The PDK used here is IHP SG13G2 with a modified .lib file: the timing, capacitance and power values were changed, while the .lef, .gds and wire RC files are unchanged. All results below are for the modified .lib, and differ from what the original PDK gives.

<file path="src/rtl/alu_exec_pkg.sv">
// Shared control codes, MDU state/op types and helpers for the EX-stage ALU.
// ALU_FAST_MUL_EN moves mul from the iterative engine to a single-cycle product.
package alu_exec_pkg;

  localparam logic [3:0] CTRL_AND  = 4'b0000;
  localparam logic [3:0] CTRL_OR   = 4'b0001;
  localparam logic [3:0] CTRL_ADD  = 4'b0010;
  localparam logic [3:0] CTRL_SLL  = 4'b0011;
  localparam logic [3:0] CTRL_SLT  = 4'b0100;
  localparam logic [3:0] CTRL_SLTU = 4'b0101;
  localparam logic [3:0] CTRL_BEQ  = 4'b0110;
  localparam logic [3:0] CTRL_XOR  = 4'b0111;
  localparam logic [3:0] CTRL_SRL  = 4'b1000;
  localparam logic [3:0] CTRL_JAL  = 4'b1001;
  localparam logic [3:0] CTRL_SRA  = 4'b1010;
  localparam logic [3:0] CTRL_REM  = 4'b1011;
  localparam logic [3:0] CTRL_NOP  = 4'b1100;
  localparam logic [3:0] CTRL_DIV  = 4'b1101;
  localparam logic [3:0] CTRL_MUL  = 4'b1110;
  localparam logic [3:0] CTRL_BNEQ = 4'b1111;

  typedef enum logic [1:0] {IDLE, ITER, FIX} mdu_state_e;
  typedef enum logic [1:0] {MDU_MUL, MDU_DIV, MDU_REM} mdu_op_e;

  function automatic logic is_multicycle(input logic [3:0] ctrl);
`ifdef ALU_FAST_MUL_EN
    return (ctrl == CTRL_DIV) || (ctrl == CTRL_REM);
`else
    return (ctrl == CTRL_DIV) || (ctrl == CTRL_REM) || (ctrl == CTRL_MUL);
`endif
  endfunction

  function automatic mdu_op_e to_mdu_op(input logic [3:0] ctrl);
    case (ctrl)
      CTRL_DIV: return MDU_DIV;
      CTRL_REM: return MDU_REM;
      default:  return MDU_MUL;
    endcase
  endfunction

endpackage

</file>
<file path="src/rtl/mdu_iter.sv">
// Iterative multiply / restoring-divide engine: WIDTH ITER cycles then one FIX cycle.
// state | meaning
// IDLE  | waiting for start, operands latched on start
// ITER  | one shift-add or restore-divide step per cycle, cnt_q WIDTH-1 down to 0
// FIX   | sign correction and special cases; results valid while done=1
import alu_exec_pkg::*;

module mdu_iter #(
  parameter int WIDTH = 32
) (
  input  logic             clk,
  input  logic             reset,
  input  logic             start,
  input  mdu_op_e          op,
  input  logic [WIDTH-1:0] a,
  input  logic [WIDTH-1:0] b,
  output logic             busy,
  output logic             done,
  output logic [WIDTH-1:0] prod,
  output logic [WIDTH-1:0] quot,
  output logic [WIDTH-1:0] rem
);

  localparam int CW = $clog2(WIDTH);
  localparam logic [WIDTH-1:0] MOST_NEG = {1'b1, {(WIDTH-1){1'b0}}};

  mdu_state_e       state_q, state_d;
  logic [CW-1:0]    cnt_q;
  mdu_op_e          op_q;
  logic [WIDTH-1:0] a_q, b_q;
  logic             neg_q;
  logic [WIDTH-1:0] acc_q, mcand_q, mplier_q;
  logic [WIDTH-1:0] rem_q, quo_q, dvsr_q;
  logic [WIDTH:0]   shifted, diff;
  logic             dz, ovf;

  always_ff @(posedge clk) begin
    if (reset) state_q <= IDLE;
    else       state_q <= state_d;
  end

  always_comb begin
    state_d = state_q;
    case (state_q)
      IDLE:    if (start) state_d = ITER;
      ITER:    if (cnt_q == '0) state_d = FIX;
      FIX:     state_d = IDLE;
      default: state_d = IDLE;
    endcase
  end

  assign shifted = {rem_q, quo_q[WIDTH-1]};
  assign diff    = shifted - {1'b0, dvsr_q};

  always_ff @(posedge clk) begin
    if (reset) begin
      cnt_q    <= '0;
      op_q     <= MDU_MUL;
      a_q      <= '0;
      b_q      <= '0;
      neg_q    <= 1'b0;
      acc_q    <= '0;
      mcand_q  <= '0;
      mplier_q <= '0;
      rem_q    <= '0;
      quo_q    <= '0;
      dvsr_q   <= '0;
    end else if (state_q == IDLE && start) begin
      cnt_q    <= CW'(WIDTH - 1);
      op_q     <= op;
      a_q      <= a;
      b_q      <= b;
      neg_q    <= a[WIDTH-1] ^ b[WIDTH-1];
      acc_q    <= '0;
      mcand_q  <= a;
      mplier_q <= b;
      rem_q    <= '0;
      quo_q    <= a[WIDTH-1] ? -a : a;
      dvsr_q   <= b[WIDTH-1] ? -b : b;
    end else if (state_q == ITER) begin
      cnt_q <= cnt_q - CW'(1);
      if (op_q == MDU_MUL) begin
        if (mplier_q[0]) acc_q <= acc_q + mcand_q;
        mcand_q  <= mcand_q << 1;
        mplier_q <= mplier_q >> 1;
      end else if (!diff[WIDTH]) begin
        rem_q <= diff[WIDTH-1:0];
        quo_q <= {quo_q[WIDTH-2:0], 1'b1};
      end else begin
        rem_q <= shifted[WIDTH-1:0];
        quo_q <= {quo_q[WIDTH-2:0], 1'b0};
      end
    end
  end

  // Special cases override the magnitude datapath, so latency never changes.
  assign dz  = (b_q == '0);
  assign ovf = (a_q == MOST_NEG) && (b_q == '1);

  always_comb begin
    prod = acc_q;
    if (dz)         quot = '1;
    else if (ovf)   quot = a_q;
    else if (neg_q) quot = -quo_q;
    else            quot = quo_q;
    if (dz)                 rem = a_q;
    else if (ovf)           rem = '0;
    else if (a_q[WIDTH-1])  rem = -rem_q;
    else                    rem = rem_q;
  end

  assign busy = (state_q != IDLE);
  assign done = (state_q == FIX);

endmodule

</file>
<file path="src/rtl/alu_exec_unit.sv">
// EX-stage ALU: single-cycle datapath, valid/ready handshake and output registers.
// Build option ALU_FAST_MUL_EN makes mul single-cycle; div/rem always use mdu_iter.
import alu_exec_pkg::*;

module alu_exec_unit #(
  parameter int WIDTH = 32,
  parameter int SHW   = $clog2(WIDTH)
) (
  input  logic             clk,
  input  logic             reset,
  input  logic             valid_in,
  output logic             ready,
  input  logic [3:0]       alu_ctrl,
  input  logic [WIDTH-1:0] op_a,
  input  logic [WIDTH-1:0] op_b,
  output logic             valid_out,
  output logic [WIDTH-1:0] result,
  output logic             zero,
  output logic             branch_taken
);

  logic             accept, multi, eq, br_now;
  logic [SHW-1:0]   sh;
  logic [WIDTH-1:0] diff, alu_res, mdu_res;
  logic             mdu_busy, mdu_done;
  logic [WIDTH-1:0] mdu_prod, mdu_quot, mdu_rem;
  logic             zero_pend;
  mdu_op_e          mop_pend;

  assign ready  = !mdu_busy;
  assign accept = valid_in && ready;
  assign multi  = is_multicycle(alu_ctrl);
  assign sh     = op_b[SHW-1:0];
  assign diff   = op_a - op_b;
  assign eq     = (diff == '0);
  assign br_now = (alu_ctrl == CTRL_BEQ) ? eq : (alu_ctrl == CTRL_BNEQ) ? !eq : 1'b0;

  always_comb begin
    alu_res = '0;
    case (alu_ctrl)
      CTRL_AND:  alu_res = op_a & op_b;
      CTRL_OR:   alu_res = op_a | op_b;
      CTRL_ADD:  alu_res = op_a + op_b;
      CTRL_SLL:  alu_res = op_a << sh;
      CTRL_SLT:  alu_res = WIDTH'($signed(op_a) < $signed(op_b));
      CTRL_SLTU: alu_res = WIDTH'(op_a < op_b);
      CTRL_BEQ:  alu_res = diff;
      CTRL_XOR:  alu_res = op_a ^ op_b;
      CTRL_SRL:  alu_res = op_a >> sh;
      CTRL_JAL:  alu_res = op_a + WIDTH'(4);
      CTRL_SRA:  alu_res = $signed(op_a) >>> sh;
      CTRL_BNEQ: alu_res = diff;
`ifdef ALU_FAST_MUL_EN
      CTRL_MUL:  alu_res = op_a * op_b;
`endif
      default:   alu_res = '0;
    endcase
  end

  mdu_iter #(.WIDTH(WIDTH)) u_mdu (
    .clk   (clk),
    .reset (reset),
    .start (accept && multi),
    .op    (to_mdu_op(alu_ctrl)),
    .a     (op_a),
    .b     (op_b),
    .busy  (mdu_busy),
    .done  (mdu_done),
    .prod  (mdu_prod),
    .quot  (mdu_quot),
    .rem   (mdu_rem)
  );

  always_comb begin
    case (mop_pend)
      MDU_DIV: mdu_res = mdu_quot;
      MDU_REM: mdu_res = mdu_rem;
      default: mdu_res = mdu_prod;
    endcase
  end

  // zero is captured at accept so later operand changes cannot disturb it.
  always_ff @(posedge clk) begin
    if (reset) begin
      valid_out    <= 1'b0;
      result       <= '0;
      zero         <= 1'b0;
      branch_taken <= 1'b0;
      zero_pend    <= 1'b0;
      mop_pend     <= MDU_MUL;
    end else begin
      valid_out <= 1'b0;
      if (accept && !multi) begin
        valid_out    <= 1'b1;
        result       <= alu_res;
        zero         <= eq;
        branch_taken <= br_now;
      end
      if (accept && multi) begin
        zero_pend <= eq;
        mop_pend  <= to_mdu_op(alu_ctrl);
      end
      if (mdu_done) begin
        valid_out    <= 1'b1;
        result       <= mdu_res;
        zero         <= zero_pend;
        branch_taken <= 1'b0;
      end
    end
  end

endmodule

</file>
<file path="config.mk">
export PLATFORM = ihp-sg13g2
export DESIGN_NAME = alu_exec_unit
export DESIGN_NICKNAME = d
export VERILOG_FILES = /design/src/rtl/alu_exec_pkg.sv /design/src/rtl/mdu_iter.sv /design/src/rtl/alu_exec_unit.sv
export SDC_FILE = /design/constraint.sdc
export NUM_CORES = 2
export LEC_CHECK = 0
export BUFFER_PORTS_ARGS = -buffer_cell sg13g2_buf_2
export CORE_ASPECT_RATIO = 0.6
export CORE_UTILIZATION = 60
export DETAILED_ROUTE_END_ITERATION = 12
export GPL_TIMING_DRIVEN = 1
export HOLD_SLACK_MARGIN = 0.12
export LIB_FILES = /design/modified/sg13g2_stdcell_typ_1p20V_25C.lib
export PLACE_DENSITY = 0.79
export SETUP_SLACK_MARGIN = 0.05
export SLEW_MARGIN = 25
export SYNTH_ARGS = -nofsm -noshare
export SYNTH_HDL_FRONTEND = slang
export SYNTH_SLANG_ARGS = --single-unit
</file>
<file path="constraint.sdc">
create_clock -name clk -period 2.4 [get_ports clk]
set_input_delay 0.24 -clock clk [delete_from_list [all_inputs] [get_ports clk]]
set_output_delay 0.24 -clock clk [all_outputs]
set_load 0.03 [all_outputs]
</file>
<file path="ihp-sg13g2_excerpts/config.mk">
# Excerpt of ihp-sg13g2/config.mk
# The design's config.mk overrides what is set with ?=.
export DONT_USE_CELLS += \
sg13g2_lgcp_1 \
sg13g2_sighold \
sg13g2_slgcp_1 \
sg13g2_dfrbp_2
export CORE_MARGIN ?= 17.5
export PLACE_DENSITY ?= 0.65
export MIN_ROUTING_LAYER    ?= Metal2
export MAX_ROUTING_LAYER    ?= Metal5
</file>
<file path="ihp-sg13g2_excerpts/tech.lef">
# Excerpt of ihp-sg13g2/lef/sg13g2_tech.lef
LAYER Metal1
  TYPE ROUTING ;
  DIRECTION HORIZONTAL ;
  PITCH 0.42 ;
  WIDTH 0.16 ;
END Metal1
LAYER Metal2
  TYPE ROUTING ;
  DIRECTION VERTICAL ;
  PITCH 0.48 ;
  WIDTH 0.20 ;
END Metal2
LAYER Metal3
  TYPE ROUTING ;
  DIRECTION HORIZONTAL ;
  PITCH 0.42 ;
  WIDTH 0.20 ;
END Metal3
LAYER Metal4
  TYPE ROUTING ;
  DIRECTION VERTICAL ;
  PITCH 0.48 ;
  WIDTH 0.20 ;
END Metal4
LAYER Metal5
  TYPE ROUTING ;
  DIRECTION HORIZONTAL ;
  PITCH 0.42 ;
  WIDTH 0.20 ;
END Metal5
# Excerpt of ihp-sg13g2/lef/sg13g2_stdcell.lef
SITE CoreSite
  CLASS CORE ;
  SIZE 0.48 BY 3.78 ;
END CoreSite
</file>
<file path="ihp-sg13g2_excerpts/setRC.tcl">
# Excerpt of ihp-sg13g2/setRC.tcl
# Resistance in kohm and capacitance in pF, per um of wire. Final timing uses extracted values instead.
set_layer_rc -layer Metal2 -resistance 2.53519E-03 -capacitance 1.69121E-04
set_layer_rc -layer Metal3 -resistance 1.54329E-03 -capacitance 1.82832E-04
set_layer_rc -layer Metal4 -resistance 6.31424E-04 -capacitance 1.66454E-04
set_layer_rc -layer Metal5 -resistance 6.84051E-04 -capacitance 8.57431E-05
set_wire_rc -signal -resistance 2.07259E-03 -capacitance 1.73072E-04
set_wire_rc -clock -resistance 2.48603E-03 -capacitance 1.44812E-04
</file>
<file path="ihp-sg13g2_excerpts/modified/cells.lib">
/* modified .lib (not the original values) */
/* An excerpt, not the whole library; the values are the modified ones that the flow read. Cells:
   for some kinds of gate, the type with the most total area after synthesis. Some cells of the
   worst setup path after synthesis are included. Some of that path's arcs have their delay table,
   with only the index points near the path's slews and loads. Where several tables fit an arc's
   edges, the slowest sets its delay; tables that set no delay on this path are left out. The other
   tables are samples, cut to their first index points. Everything else is left out. */
/* /design/modified/sg13g2_stdcell_typ_1p20V_25C.lib (modified) */
library (sg13g2_stdcell_typ_1p20V_25C) {
  delay_model : table_lookup;
  capacitive_load_unit (1,pf);
  leakage_power_unit : "1pW";
  time_unit : "1ns";
  voltage_unit : "1V";
  nom_voltage : 1.2;
  power_lut_template (POWER_7x7ds1) {
    variable_1 : input_transition_time;
    variable_2 : total_output_net_capacitance;
  }
  lu_table_template (TIMING_DELAY_7x7ds1) {
    variable_1 : input_net_transition;
    variable_2 : total_output_net_capacitance;
  }
  power_lut_template (passive_POWER_7x1ds1) {
    variable_1 : input_transition_time;
  }
  cell (sg13g2_a21oi_1) {
    area : 9.072;
    cell_leakage_power : 185.453;
    pin (Y) {
      direction : "output";
      function : "!((A1*A2)+B1)";
      internal_power () {
        related_pin : "B1";
        rise_power (POWER_7x7ds1) {
          index_1 ("0.0186, 0.0966, 0.174");
          index_2 ("0.001, 0.0234, 0.039");
          values ( \
            "0.00165358, 0.00198351, 0.00195307", \
            "0.00160976, 0.00180001, 0.00183542", \
            "0.00172331, 0.00174356, 0.00178744" \
          );
        }
      }
    }
    pin (A1) {
      direction : "input";
      capacitance : 0.00289336;
      rise_capacitance : 0.00286648;
      fall_capacitance : 0.00292024;
    }
    pin (A2) {
      direction : "input";
      capacitance : 0.00292751;
      rise_capacitance : 0.00297199;
      fall_capacitance : 0.00288303;
    }
    pin (B1) {
      direction : "input";
      capacitance : 0.00276316;
      rise_capacitance : 0.00283085;
      fall_capacitance : 0.00269548;
    }
  }
  cell (sg13g2_a221oi_1) {
    area : 14.5152;
    pin (Y) {
      direction : "output";
      function : "!((A1*A2)+(B1*B2)+C1)";
      timing () {
        related_pin : "A2";
        timing_sense : negative_unate;
        timing_type : combinational;
        when : "(A1 * B1 * !B2 * !C1)";
        cell_rise (TIMING_DELAY_7x7ds1) {
          index_1 ("0.0186, 0.0966, 0.174");
          index_2 ("0.001, 0.0234, 0.039");
          values ( \
            "0.0842209, 0.225978, 0.323411", \
            "0.10571, 0.24836, 0.34594", \
            "0.120309, 0.264988, 0.362723" \
          );
        }
      }
    }
    pin (A1) {
      direction : "input";
      capacitance : 0.00284789;
      rise_capacitance : 0.0028236;
      fall_capacitance : 0.00287218;
    }
    pin (A2) {
      direction : "input";
      capacitance : 0.00288237;
      rise_capacitance : 0.00292873;
      fall_capacitance : 0.00283602;
    }
    pin (B1) {
      direction : "input";
      capacitance : 0.00280755;
      rise_capacitance : 0.00279956;
      fall_capacitance : 0.00281554;
    }
    pin (B2) {
      direction : "input";
      capacitance : 0.00289977;
      rise_capacitance : 0.00296184;
      fall_capacitance : 0.0028377;
    }
    pin (C1) {
      direction : "input";
      capacitance : 0.00274166;
      rise_capacitance : 0.00281604;
      fall_capacitance : 0.00266729;
    }
  }
  cell (sg13g2_and2_1) {
    area : 9.072;
    cell_leakage_power : 147.243;
    pin (X) {
      direction : "output";
      function : "(A*B)";
    }
    pin (A) {
      direction : "input";
      capacitance : 0.00284767;
      rise_capacitance : 0.00284969;
      fall_capacitance : 0.00284563;
    }
    pin (B) {
      direction : "input";
      capacitance : 0.00284045;
      rise_capacitance : 0.00290024;
      fall_capacitance : 0.00278067;
    }
  }
  cell (sg13g2_and4_1) {
    area : 14.5152;
    pin (X) {
      direction : "output";
      function : "(A*B*C*D)";
      timing () {
        related_pin : "D";
        timing_sense : positive_unate;
        timing_type : combinational;
        cell_rise (TIMING_DELAY_7x7ds1) {
          index_1 ("0.0186, 0.0966");
          index_2 ("0.001, 0.0234");
          values ( \
            "0.103355, 0.164661", \
            "0.124038, 0.185628" \
          );
        }
      }
    }
    pin (A) {
      direction : "input";
      capacitance : 0.00265414;
      rise_capacitance : 0.00263917;
      fall_capacitance : 0.00266912;
    }
    pin (B) {
      direction : "input";
      capacitance : 0.00279528;
      rise_capacitance : 0.00283389;
      fall_capacitance : 0.00275667;
    }
    pin (C) {
      direction : "input";
      capacitance : 0.00279013;
      rise_capacitance : 0.00283917;
      fall_capacitance : 0.0027411;
    }
    pin (D) {
      direction : "input";
      capacitance : 0.00279905;
      rise_capacitance : 0.00285865;
      fall_capacitance : 0.00273943;
    }
  }
  cell (sg13g2_buf_1) {
    area : 7.2576;
    cell_leakage_power : 111.42;
    pin (X) {
      direction : "output";
      function : "A";
      timing () {
        related_pin : "A";
        timing_sense : positive_unate;
        timing_type : combinational;
        cell_rise (TIMING_DELAY_7x7ds1) {
          index_1 ("0.0186, 0.0966");
          index_2 ("0.001, 0.0234");
          values ( \
            "0.0308146, 0.0714953", \
            "0.0514441, 0.0925214" \
          );
        }
      }
    }
    pin (A) {
      direction : "input";
      capacitance : 0.00291977;
      rise_capacitance : 0.00295762;
      fall_capacitance : 0.00288192;
    }
  }
  cell (sg13g2_dfrbpq_1) {
    area : 48.9888;
    cell_leakage_power : 888.298;
    pin (Q) {
      direction : "output";
      function : "IQ";
      timing () {
        related_pin : "CLK";
        timing_sense : non_unate;
        timing_type : rising_edge;
        cell_rise (TIMING_DELAY_7x7ds1) {
          index_1 ("0.0186, 0.0966");
          index_2 ("0.001, 0.0234, 0.039");
          values ( \
            "0.139118, 0.197185, 0.235736", \
            "0.172556, 0.231135, 0.269789" \
          );
        }
      }
    }
    pin (CLK) {
      direction : "input";
      capacitance : 0.00249271;
      rise_capacitance : 0.00267242;
      fall_capacitance : 0.00228306;
      internal_power () {
        rise_power (passive_POWER_7x1ds1) {
          index_1 ("0.0186, 0.0966");
          values ( \
            "0.0118201, 0.0114067" \
          );
        }
      }
    }
    pin (D) {
      direction : "input";
      capacitance : 0.00127766;
      rise_capacitance : 0.00126858;
      fall_capacitance : 0.00128675;
    }
    pin (RESET_B) {
      direction : "input";
      capacitance : 0.00457799;
      rise_capacitance : 0.00458693;
      fall_capacitance : 0.00457054;
    }
    ff (IQ,IQN) {
      clear : "RESET_B'";
      clocked_on : "CLK";
      next_state : "D";
    }
  }
  cell (sg13g2_inv_1) {
    area : 5.4432;
    cell_leakage_power : 85.0543;
    pin (Y) {
      direction : "output";
      function : "!(A)";
      timing () {
        related_pin : "A";
        timing_sense : negative_unate;
        timing_type : combinational;
        cell_rise (TIMING_DELAY_7x7ds1) {
          index_1 ("0.0186, 0.0966, 0.174");
          index_2 ("0.001, 0.0234, 0.039");
          values ( \
            "0.0172743, 0.0713134, 0.107635", \
            "0.0334601, 0.106998, 0.144767", \
            "0.0415458, 0.135265, 0.177439" \
          );
        }
      }
    }
    pin (A) {
      direction : "input";
      capacitance : 0.00266673;
      rise_capacitance : 0.00271486;
      fall_capacitance : 0.00261861;
    }
  }
  cell (sg13g2_mux2_1) {
    area : 18.144;
    cell_leakage_power : 305.46;
    pin (X) {
      direction : "output";
      function : "(!S*A0)+(S*A1)";
      timing () {
        related_pin : "A0";
        timing_sense : positive_unate;
        timing_type : combinational;
        cell_rise (TIMING_DELAY_7x7ds1) {
          index_1 ("0.0186, 0.0966");
          index_2 ("0.001, 0.0234");
          values ( \
            "0.0427694, 0.0810001", \
            "0.0619949, 0.100406" \
          );
        }
      }
    }
    pin (A0) {
      direction : "input";
      capacitance : 0.00241908;
      rise_capacitance : 0.00245602;
      fall_capacitance : 0.00238213;
    }
    pin (A1) {
      direction : "input";
      capacitance : 0.00250961;
      rise_capacitance : 0.0025464;
      fall_capacitance : 0.00247282;
    }
    pin (S) {
      direction : "input";
      capacitance : 0.00439377;
      rise_capacitance : 0.00443403;
      fall_capacitance : 0.00435351;
    }
  }
  cell (sg13g2_nand2_1) {
    area : 7.2576;
    cell_leakage_power : 119.431;
    pin (Y) {
      direction : "output";
      function : "!(A*B)";
      internal_power () {
        related_pin : "B";
        rise_power (POWER_7x7ds1) {
          index_1 ("0.0186, 0.0966");
          index_2 ("0.001, 0.0234");
          values ( \
            "0.00164961, 0.00177438", \
            "0.0015206, 0.00165926" \
          );
        }
      }
    }
    pin (A) {
      direction : "input";
      capacitance : 0.00291479;
      rise_capacitance : 0.00295692;
      fall_capacitance : 0.00287266;
    }
    pin (B) {
      direction : "input";
      capacitance : 0.0030079;
      rise_capacitance : 0.00312699;
      fall_capacitance : 0.0028888;
    }
  }
  cell (sg13g2_nand3b_1) {
    area : 12.7008;
    pin (Y) {
      direction : "output";
      function : "!(!A_N*B*C)";
      timing () {
        related_pin : "C";
        timing_sense : negative_unate;
        timing_type : combinational;
        cell_rise (TIMING_DELAY_7x7ds1) {
          index_1 ("0.0186, 0.0966, 0.174");
          index_2 ("0.001, 0.0234, 0.039");
          values ( \
            "0.0277284, 0.0845868, 0.1229", \
            "0.0546717, 0.123065, 0.162193", \
            "0.0702662, 0.154419, 0.197344" \
          );
        }
      }
    }
    pin (A_N) {
      direction : "input";
      capacitance : 0.00224479;
      rise_capacitance : 0.00227505;
      fall_capacitance : 0.00221452;
    }
    pin (B) {
      direction : "input";
      capacitance : 0.00300282;
      rise_capacitance : 0.00310958;
      fall_capacitance : 0.00289605;
    }
    pin (C) {
      direction : "input";
      capacitance : 0.00301974;
      rise_capacitance : 0.00314226;
      fall_capacitance : 0.00289722;
    }
  }
  cell (sg13g2_nor2_1) {
    area : 7.2576;
    cell_leakage_power : 152.579;
    pin (Y) {
      direction : "output";
      function : "!(A+B)";
    }
    pin (A) {
      direction : "input";
      capacitance : 0.00294946;
      rise_capacitance : 0.00292181;
      fall_capacitance : 0.0029771;
    }
    pin (B) {
      direction : "input";
      capacitance : 0.00283149;
      rise_capacitance : 0.00290299;
      fall_capacitance : 0.00275998;
    }
  }
  cell (sg13g2_nor4_2) {
    area : 21.7728;
    pin (Y) {
      direction : "output";
      function : "!(A+B+C+D)";
      timing () {
        related_pin : "D";
        timing_sense : negative_unate;
        timing_type : combinational;
        cell_rise (TIMING_DELAY_7x7ds1) {
          index_1 ("0.0186, 0.0966, 0.174");
          index_2 ("0.001, 0.0468");
          values ( \
            "0.0516807, 0.282129", \
            "0.0718259, 0.303391", \
            "0.0866603, 0.326054" \
          );
        }
      }
    }
    pin (A) {
      direction : "input";
      capacitance : 0.00558611;
      rise_capacitance : 0.00552158;
      fall_capacitance : 0.00565064;
    }
    pin (B) {
      direction : "input";
      capacitance : 0.00554565;
      rise_capacitance : 0.00552882;
      fall_capacitance : 0.00556246;
    }
    pin (C) {
      direction : "input";
      capacitance : 0.0055019;
      rise_capacitance : 0.00552915;
      fall_capacitance : 0.00547465;
    }
    pin (D) {
      direction : "input";
      capacitance : 0.00536795;
      rise_capacitance : 0.00554712;
      fall_capacitance : 0.00518878;
    }
  }
  cell (sg13g2_o21ai_1) {
    area : 9.072;
    cell_leakage_power : 140.57;
    pin (Y) {
      direction : "output";
      function : "!((A1+A2)*B1)";
      timing () {
        related_pin : "B1";
        timing_sense : negative_unate;
        timing_type : combinational;
        when : "(!A1 * A2)";
        cell_fall (TIMING_DELAY_7x7ds1) {
          index_1 ("0.0186, 0.0966");
          index_2 ("0.001, 0.0234");
          values ( \
            "0.0149609, 0.0614563", \
            "0.0251462, 0.0808034" \
          );
        }
      }
    }
    pin (A1) {
      direction : "input";
      capacitance : 0.00380985;
      rise_capacitance : 0.00391452;
      fall_capacitance : 0.00370518;
    }
    pin (A2) {
      direction : "input";
      capacitance : 0.00377488;
      rise_capacitance : 0.00398612;
      fall_capacitance : 0.00356364;
    }
    pin (B1) {
      direction : "input";
      capacitance : 0.00362688;
      rise_capacitance : 0.00372857;
      fall_capacitance : 0.00352519;
    }
  }
  cell (sg13g2_or2_1) {
    area : 9.072;
    cell_leakage_power : 201.066;
    pin (X) {
      direction : "output";
      function : "(A+B)";
      timing () {
        related_pin : "A";
        timing_sense : positive_unate;
        timing_type : combinational;
        cell_rise (TIMING_DELAY_7x7ds1) {
          index_1 ("0.0186, 0.0966");
          index_2 ("0.001, 0.0234");
          values ( \
            "0.0276197, 0.0599471", \
            "0.0458299, 0.0784137" \
          );
        }
      }
    }
    pin (A) {
      direction : "input";
      capacitance : 0.00303656;
      rise_capacitance : 0.00302494;
      fall_capacitance : 0.00304817;
    }
    pin (B) {
      direction : "input";
      capacitance : 0.00282546;
      rise_capacitance : 0.00288922;
      fall_capacitance : 0.00276168;
    }
  }
  cell (sg13g2_tiehi) {
    area : 7.2576;
    cell_leakage_power : 55.1628;
    pin (L_HI) {
      direction : "output";
      function : "1";
    }
  }
  cell (sg13g2_xnor2_1) {
    area : 14.5152;
    cell_leakage_power : 358.371;
    pin (Y) {
      direction : "output";
      function : "!(A^B)";
      timing () {
        related_pin : "B";
        timing_sense : positive_unate;
        timing_type : combinational;
        when : "A";
        cell_fall (TIMING_DELAY_7x7ds1) {
          index_1 ("0.0186, 0.0966");
          index_2 ("0.001, 0.0234");
          values ( \
            "0.0460415, 0.104442", \
            "0.0665331, 0.126477" \
          );
        }
      }
    }
    pin (A) {
      direction : "input";
      capacitance : 0.0059591;
      rise_capacitance : 0.00599428;
      fall_capacitance : 0.00592392;
    }
    pin (B) {
      direction : "input";
      capacitance : 0.00539361;
      rise_capacitance : 0.00541619;
      fall_capacitance : 0.00537103;
    }
  }
}
</file>
The following results are with the modified .lib, not the original.
== The excerpt's cells in the synthesized netlist ==
{| class="wikitable"
|+ Instances and area
! cell type !! number !! area of all instances (µm²)
|-
| dfrbpq_1 || 301 || 14,745.6
|-
| a21oi_1 || 517 || 4,690.2
|-
| nand2_1 || 574 || 4,165.9
|-
| nor2_1 || 553 || 4,013.5
|-
| buf_1 || 499 || 3,621.5
|-
| xnor2_1 || 248 || 3,599.8
|-
| o21ai_1 || 359 || 3,256.8
|-
| mux2_1 || 148 || 2,685.3
|-
| a221oi_1 || 100 || 1,451.5
|-
| inv_1 || 115 || 626.0
|-
| and2_1 || 53 || 480.8
|-
| or2_1 || 53 || 480.8
|-
| nor4_2 || 19 || 413.7
|-
| nand3b_1 || 32 || 406.4
|-
| and4_1 || 12 || 174.2
|-
| tiehi || 1 || 7.3
|-
| other types (22) || 781 || 8,529.5
|-
| all cells || 4,365 || 53,348.8
|}

== Cell delays on the worst setup path before layout ==
No wires, ideal clock.

* Kind: input to register
* Arrival at the input port: 0.2400 ns

{| class="wikitable"
|+ Arcs
! cell type !! arc !! edge in and out !! input slew (ns) !! output load (pF) !! arc delay (ns)
|-
| buf_4 || A->X || rise->rise || 0.0000 || 0.0177 || 0.0462
|-
| nand3_1 || C->Y || rise->fall || 0.0213 || 0.0029 || 0.0611
|-
| buf_1 || A->X || fall->fall || 0.0432 || 0.0133 || 0.0581
|-
| nor4_2 || D->Y || fall->rise || 0.0315 || 0.0175 || 0.1380
|-
| and4_1 || C->X || rise->rise || 0.1719 || 0.0030 || 0.1424
|-
| buf_1 || A->X || rise->rise || 0.0300 || 0.0114 || 0.0527
|-
| and4_1 || D->X || rise->rise || 0.0349 || 0.0114 || 0.1363
|-
| nand2_2 || B->Y || rise->fall || 0.0529 || 0.0111 || 0.0592
|-
| nor2_1 || A->Y || fall->rise || 0.0515 || 0.0034 || 0.0552
|-
| buf_2 || A->X || rise->rise || 0.0471 || 0.0206 || 0.0619
|-
| and4_1 || C->X || rise->rise || 0.0334 || 0.0084 || 0.1248
|-
| and2_1 || B->X || rise->rise || 0.0444 || 0.0034 || 0.0656
|-
| buf_2 || A->X || rise->rise || 0.0226 || 0.0145 || 0.0488
|-
| and4_1 || D->X || rise->rise || 0.0257 || 0.0030 || 0.1106
|-
| buf_1 || A->X || rise->rise || 0.0292 || 0.0117 || 0.0530
|-
| nand2_1 || B->Y || rise->fall || 0.0356 || 0.0054 || 0.0520
|-
| xnor2_1 || B->Y || fall->fall || 0.0430 || 0.0028 || 0.0573
|-
| a221oi_1 || A2->Y || fall->rise || 0.0277 || 0.0029 || 0.0990
|-
| nand3_1 || A->Y || rise->fall || 0.0769 || 0.0029 || 0.0662
|-
| nand3b_1 || C->Y || fall->rise || 0.0519 || 0.0037 || 0.0468
|-
| o21ai_1 || B1->Y || rise->fall || 0.0374 || 0.0013 || 0.0180
|}

* Arrival time: 1.7932 ns
* Data required time: 2.2959 ns
* Path slack: 0.5027 ns

The following results are with the modified .lib, not the original.
==> run_results.csv <==
group,metric,value,unit
power,switchingPower,3892,uW
layout,fin_util,66.66,%
sta,maxSlewViolCount,0,
sta,drv_fanout,0,
clocking,clock_tree.buffer_depth,3,
clocking,cts_root_buf,"buf_16",
layout,n_fill_cell,4616,
critical_path,critical_path_required,2.47,ns
drt,wire_per_inst,33.45,microns
critical_path,crit_fanout,8,
global_route,grt_util_all_layers,18.05,%
status,status,"completed",
clocking,cts_tree,"done",
die,dieArea,0.1117,sq mm
drt,drt.antenna.violating_nets,0,
layout,num_antenna_cells,0,
die,ios,107,
sta,slew-limit-headroom,80.04,%
critical_path,setup.worst_path.class,"input pin to flip-flop",
sta,finalSetupTns,0,ns
synthesis,synth_top_cell_by_area,"dfrbpq_1",
die,core,0.08720,sq mm
global_route,grt_pass1_vias,31990,
placed_design,dp_hpwl,133200,microns
critical_path,crit_arrival,2.37,ns
min_path,hold-path-cell-count,2,
sta,finalHoldViolCount,0,
synthesis,syn-cell-area,0.05335,sq mm
clocking,cts.sinks,301,
die,start_util,61.18,%
power,pwr-share-seq,50.5,%
job,drv_cap,0,
global_route,grt.overflow.total,0,
power,power_frac_clock,28.9,%
power,power_density,261.1,mW/mm^2
synthesis,synth_top_area_share,27.64,%
sta,period_share,95.63,%
sta,tightest_slew,0.5006,ns
synthesis,yosys_warnings,1,
drt,vias,32540,
sta,finalClockSkew,0.01110,ns
sta,finalCriticalPeriod,2.295,ns
synthesis,syn_area_per_cell,12.22,sq um
critical_path,rrSetupSlack,0.20,ns
critical_path,r2r_cells,18,
drt,drt_iter0_markers,2825,
synthesis,synth.distinct_cells,38,
min_path,hold_class,"input pin to flip-flop",
synthesis,syn_inst,4365,
global_route,grt_max_degree,9,
placed_design,place_congestion,0.8159,
layout,area_delta_synth_final,8.951,%
placed_design,dpl_cell_area,0.05585,sq mm
power,p_comb_share,20.6,%
global_route,antenna_found_initial,1,
synthesis,synth_area_leaders,"dfrbpq_1 (28%), a21oi_1 (8.8%), nand2_1 (7.8%)",
die,rows,60,
critical_path,critPathCaptureType,"flip-flop",
die,fp.dieW,420.0,microns
power,ir_drop,0.01441,V
sta,rsz0062_at_grt,"yes",
critical_path,crit_path_start_kind,"input pin",
layout,layout-drive-gt1-share,5.046,%
drt,drtPass1Iterations,5,
clocking,numCtsBuffers,47,
layout,finalInstanceArea,0.05813,sq mm
drt,drt-total-wl,159100,microns
clocking,clock_latency,0.18,ns
drt,drc,0,
drt,vias_per_cell,6.842,
die,die_y,266.0,microns
global_route,grt_first_pass_wirelength,231200,microns
power,p_leak,2.341,uW
clocking,clk_pin_slew,0.02,ns
power,p_int,11280,uW
clocking,htree_levels,3,
placed_design,io_buffer_count,106,
synthesis,synthFlopType,"dfrbpq_1",
clocking,cts_hold_buf,0,
sta,setup_viol,0,
sta,max_freq,435.7,MHz
synthesis,ys_seq_area_share,27.64,%
synthesis,synth.most_common_cell,"nand2_1",
power,switching_share,25.64,%
die,taps,0,
synthesis,synth-seq-cells,301,
synthesis,ys_top_cells_by_count,"nand2_1 (574), nor2_1 (553), a21oi_1 (517)",
layout,final_nets,4826,
==> logic make-up after synthesis <==
group,after synthesis,synth area share (%)
xor gates and xnor gates,328,8.924
and+or+nand+nor,1806,28.44
buffers and inverters,660,9.071
muxes,151,5.248
DFF,301,27.64
other,1,0.01360
AOI/OAI and AO/OA,1118,20.66
==> timing repair <==
item / 4_1_cts / 5_1_grt
gates resized for setup: 0 / 1
setup endpoints to repair: 0 / 20
setup buffers: 0 / 5
==> layout by cell type (no fill, tap or decap), types with 32 or more instances in the layout <==
cell	synthesis	layout
nand2_1	574	574
nor2_1	553	553
a21oi_1	517	517
buf_1	499	432
o21ai_1	359	359
dfrbpq_1	301	301
tiehi	1	301
xnor2_1	248	248
mux2_1	148	148
buf_2	31	143
nor3_1	140	140
inv_1	115	115
a221oi_1	100	100
a22oi_1	96	96
nand2b_1	86	86
nand3_1	82	82
xor2_1	80	80
nor2b_1	57	57
and2_1	53	53
or2_1	53	53
buf_16	2	49
nor4_1	47	47
a21o_1	46	46
nand4_1	33	33
nand3b_1	32	32
==> worst paths after layout <==
path,start,to
worst max-delay path,op_a[2],branch_taken
worst min-delay path,reset,u_mdu.b_q[26]
worst max register to register,u_mdu.rem_q[3],u_mdu.rem_q[23]
worst min register to register,result[31],result[31]
==> stage by stage <==
stage	power, uW	cells	hold slack [ns]	worst slack, ns
after floorplan	9763	4665	0.2276	0.5027
after global placement	10590	4701	0.2302	0.1400
after detailed placement	10630	4701	0.2355	0.09501
after CTS	14980	4751	0.1458	0.1728
after global routing	15520	4756	0.1486	0.03521
final	15180	4756	0.1870	0.1049
==> layout make-up <==
type	count	area [sq um]	share of cell area, %
clock buffers	49	2223	3.824
clock inverters	1	10.89	0.01873
inverters	117	640.5	1.102
multi-input cells	3403	33760	58.08
flip-flops and latches	301	14750	25.37
tie cells	301	2185	3.758
repair buffers	584	4563	7.850
==> power groups by stage <==
stage	logic (uW)	clock network, uW	registers (uW)
2_1_floorplan	2090	0	7670
3_3_place_gp	2900	0	7690
3_5_place_dp	2940	0	7690
4_1_cts	2960	4370	7660
5_1_grt	3280	4570	7680
6_report	3130	4380	7660
==> state kept, by name (all words and copies together) (netlist names), 2 cells and up <==
register and cells:
u_mdu.mcand_q 32, u_mdu.rem_q 32, u_mdu.mplier_q 32, u_mdu.prod 32, u_mdu.state_q 2, u_mdu.a_q 32, result 32, u_mdu.dvsr_q 32
u_mdu.b_q 31, u_mdu.cnt_q 5, u_mdu.quo_q 32
==> metal layers <==
metal | global-route usage [%] | up-vias | wire length (microns)
Metal2 | 33.37 | 14850 | 57290
Metal3 | 34.14 | 1898 | 82030
Metal5 | 3.302 | - | 9095
Metal1 | - | 15430 | -
Metal4 | 0.6861 | 366 | 10670
==> critical path: stages <==
cell and delay (ns):
buf_2 0.07, buf_1 0.11, buf_1 0.12, a221oi_1 0.10
nor3_1 0.17, o21ai_1 0.09, a21o_1 0.11, a21oi_1 0.19
a21o_1 0.18, nand2_1 0.07, a21oi_1 0.09, xor2_1 0.14
nor3_1 0.12, nand3_1 0.19, nor4_2 0.22, mux2_1 0.11
a21oi_1 0.04
Note: power is estimated with default switching activity, not from simulation.
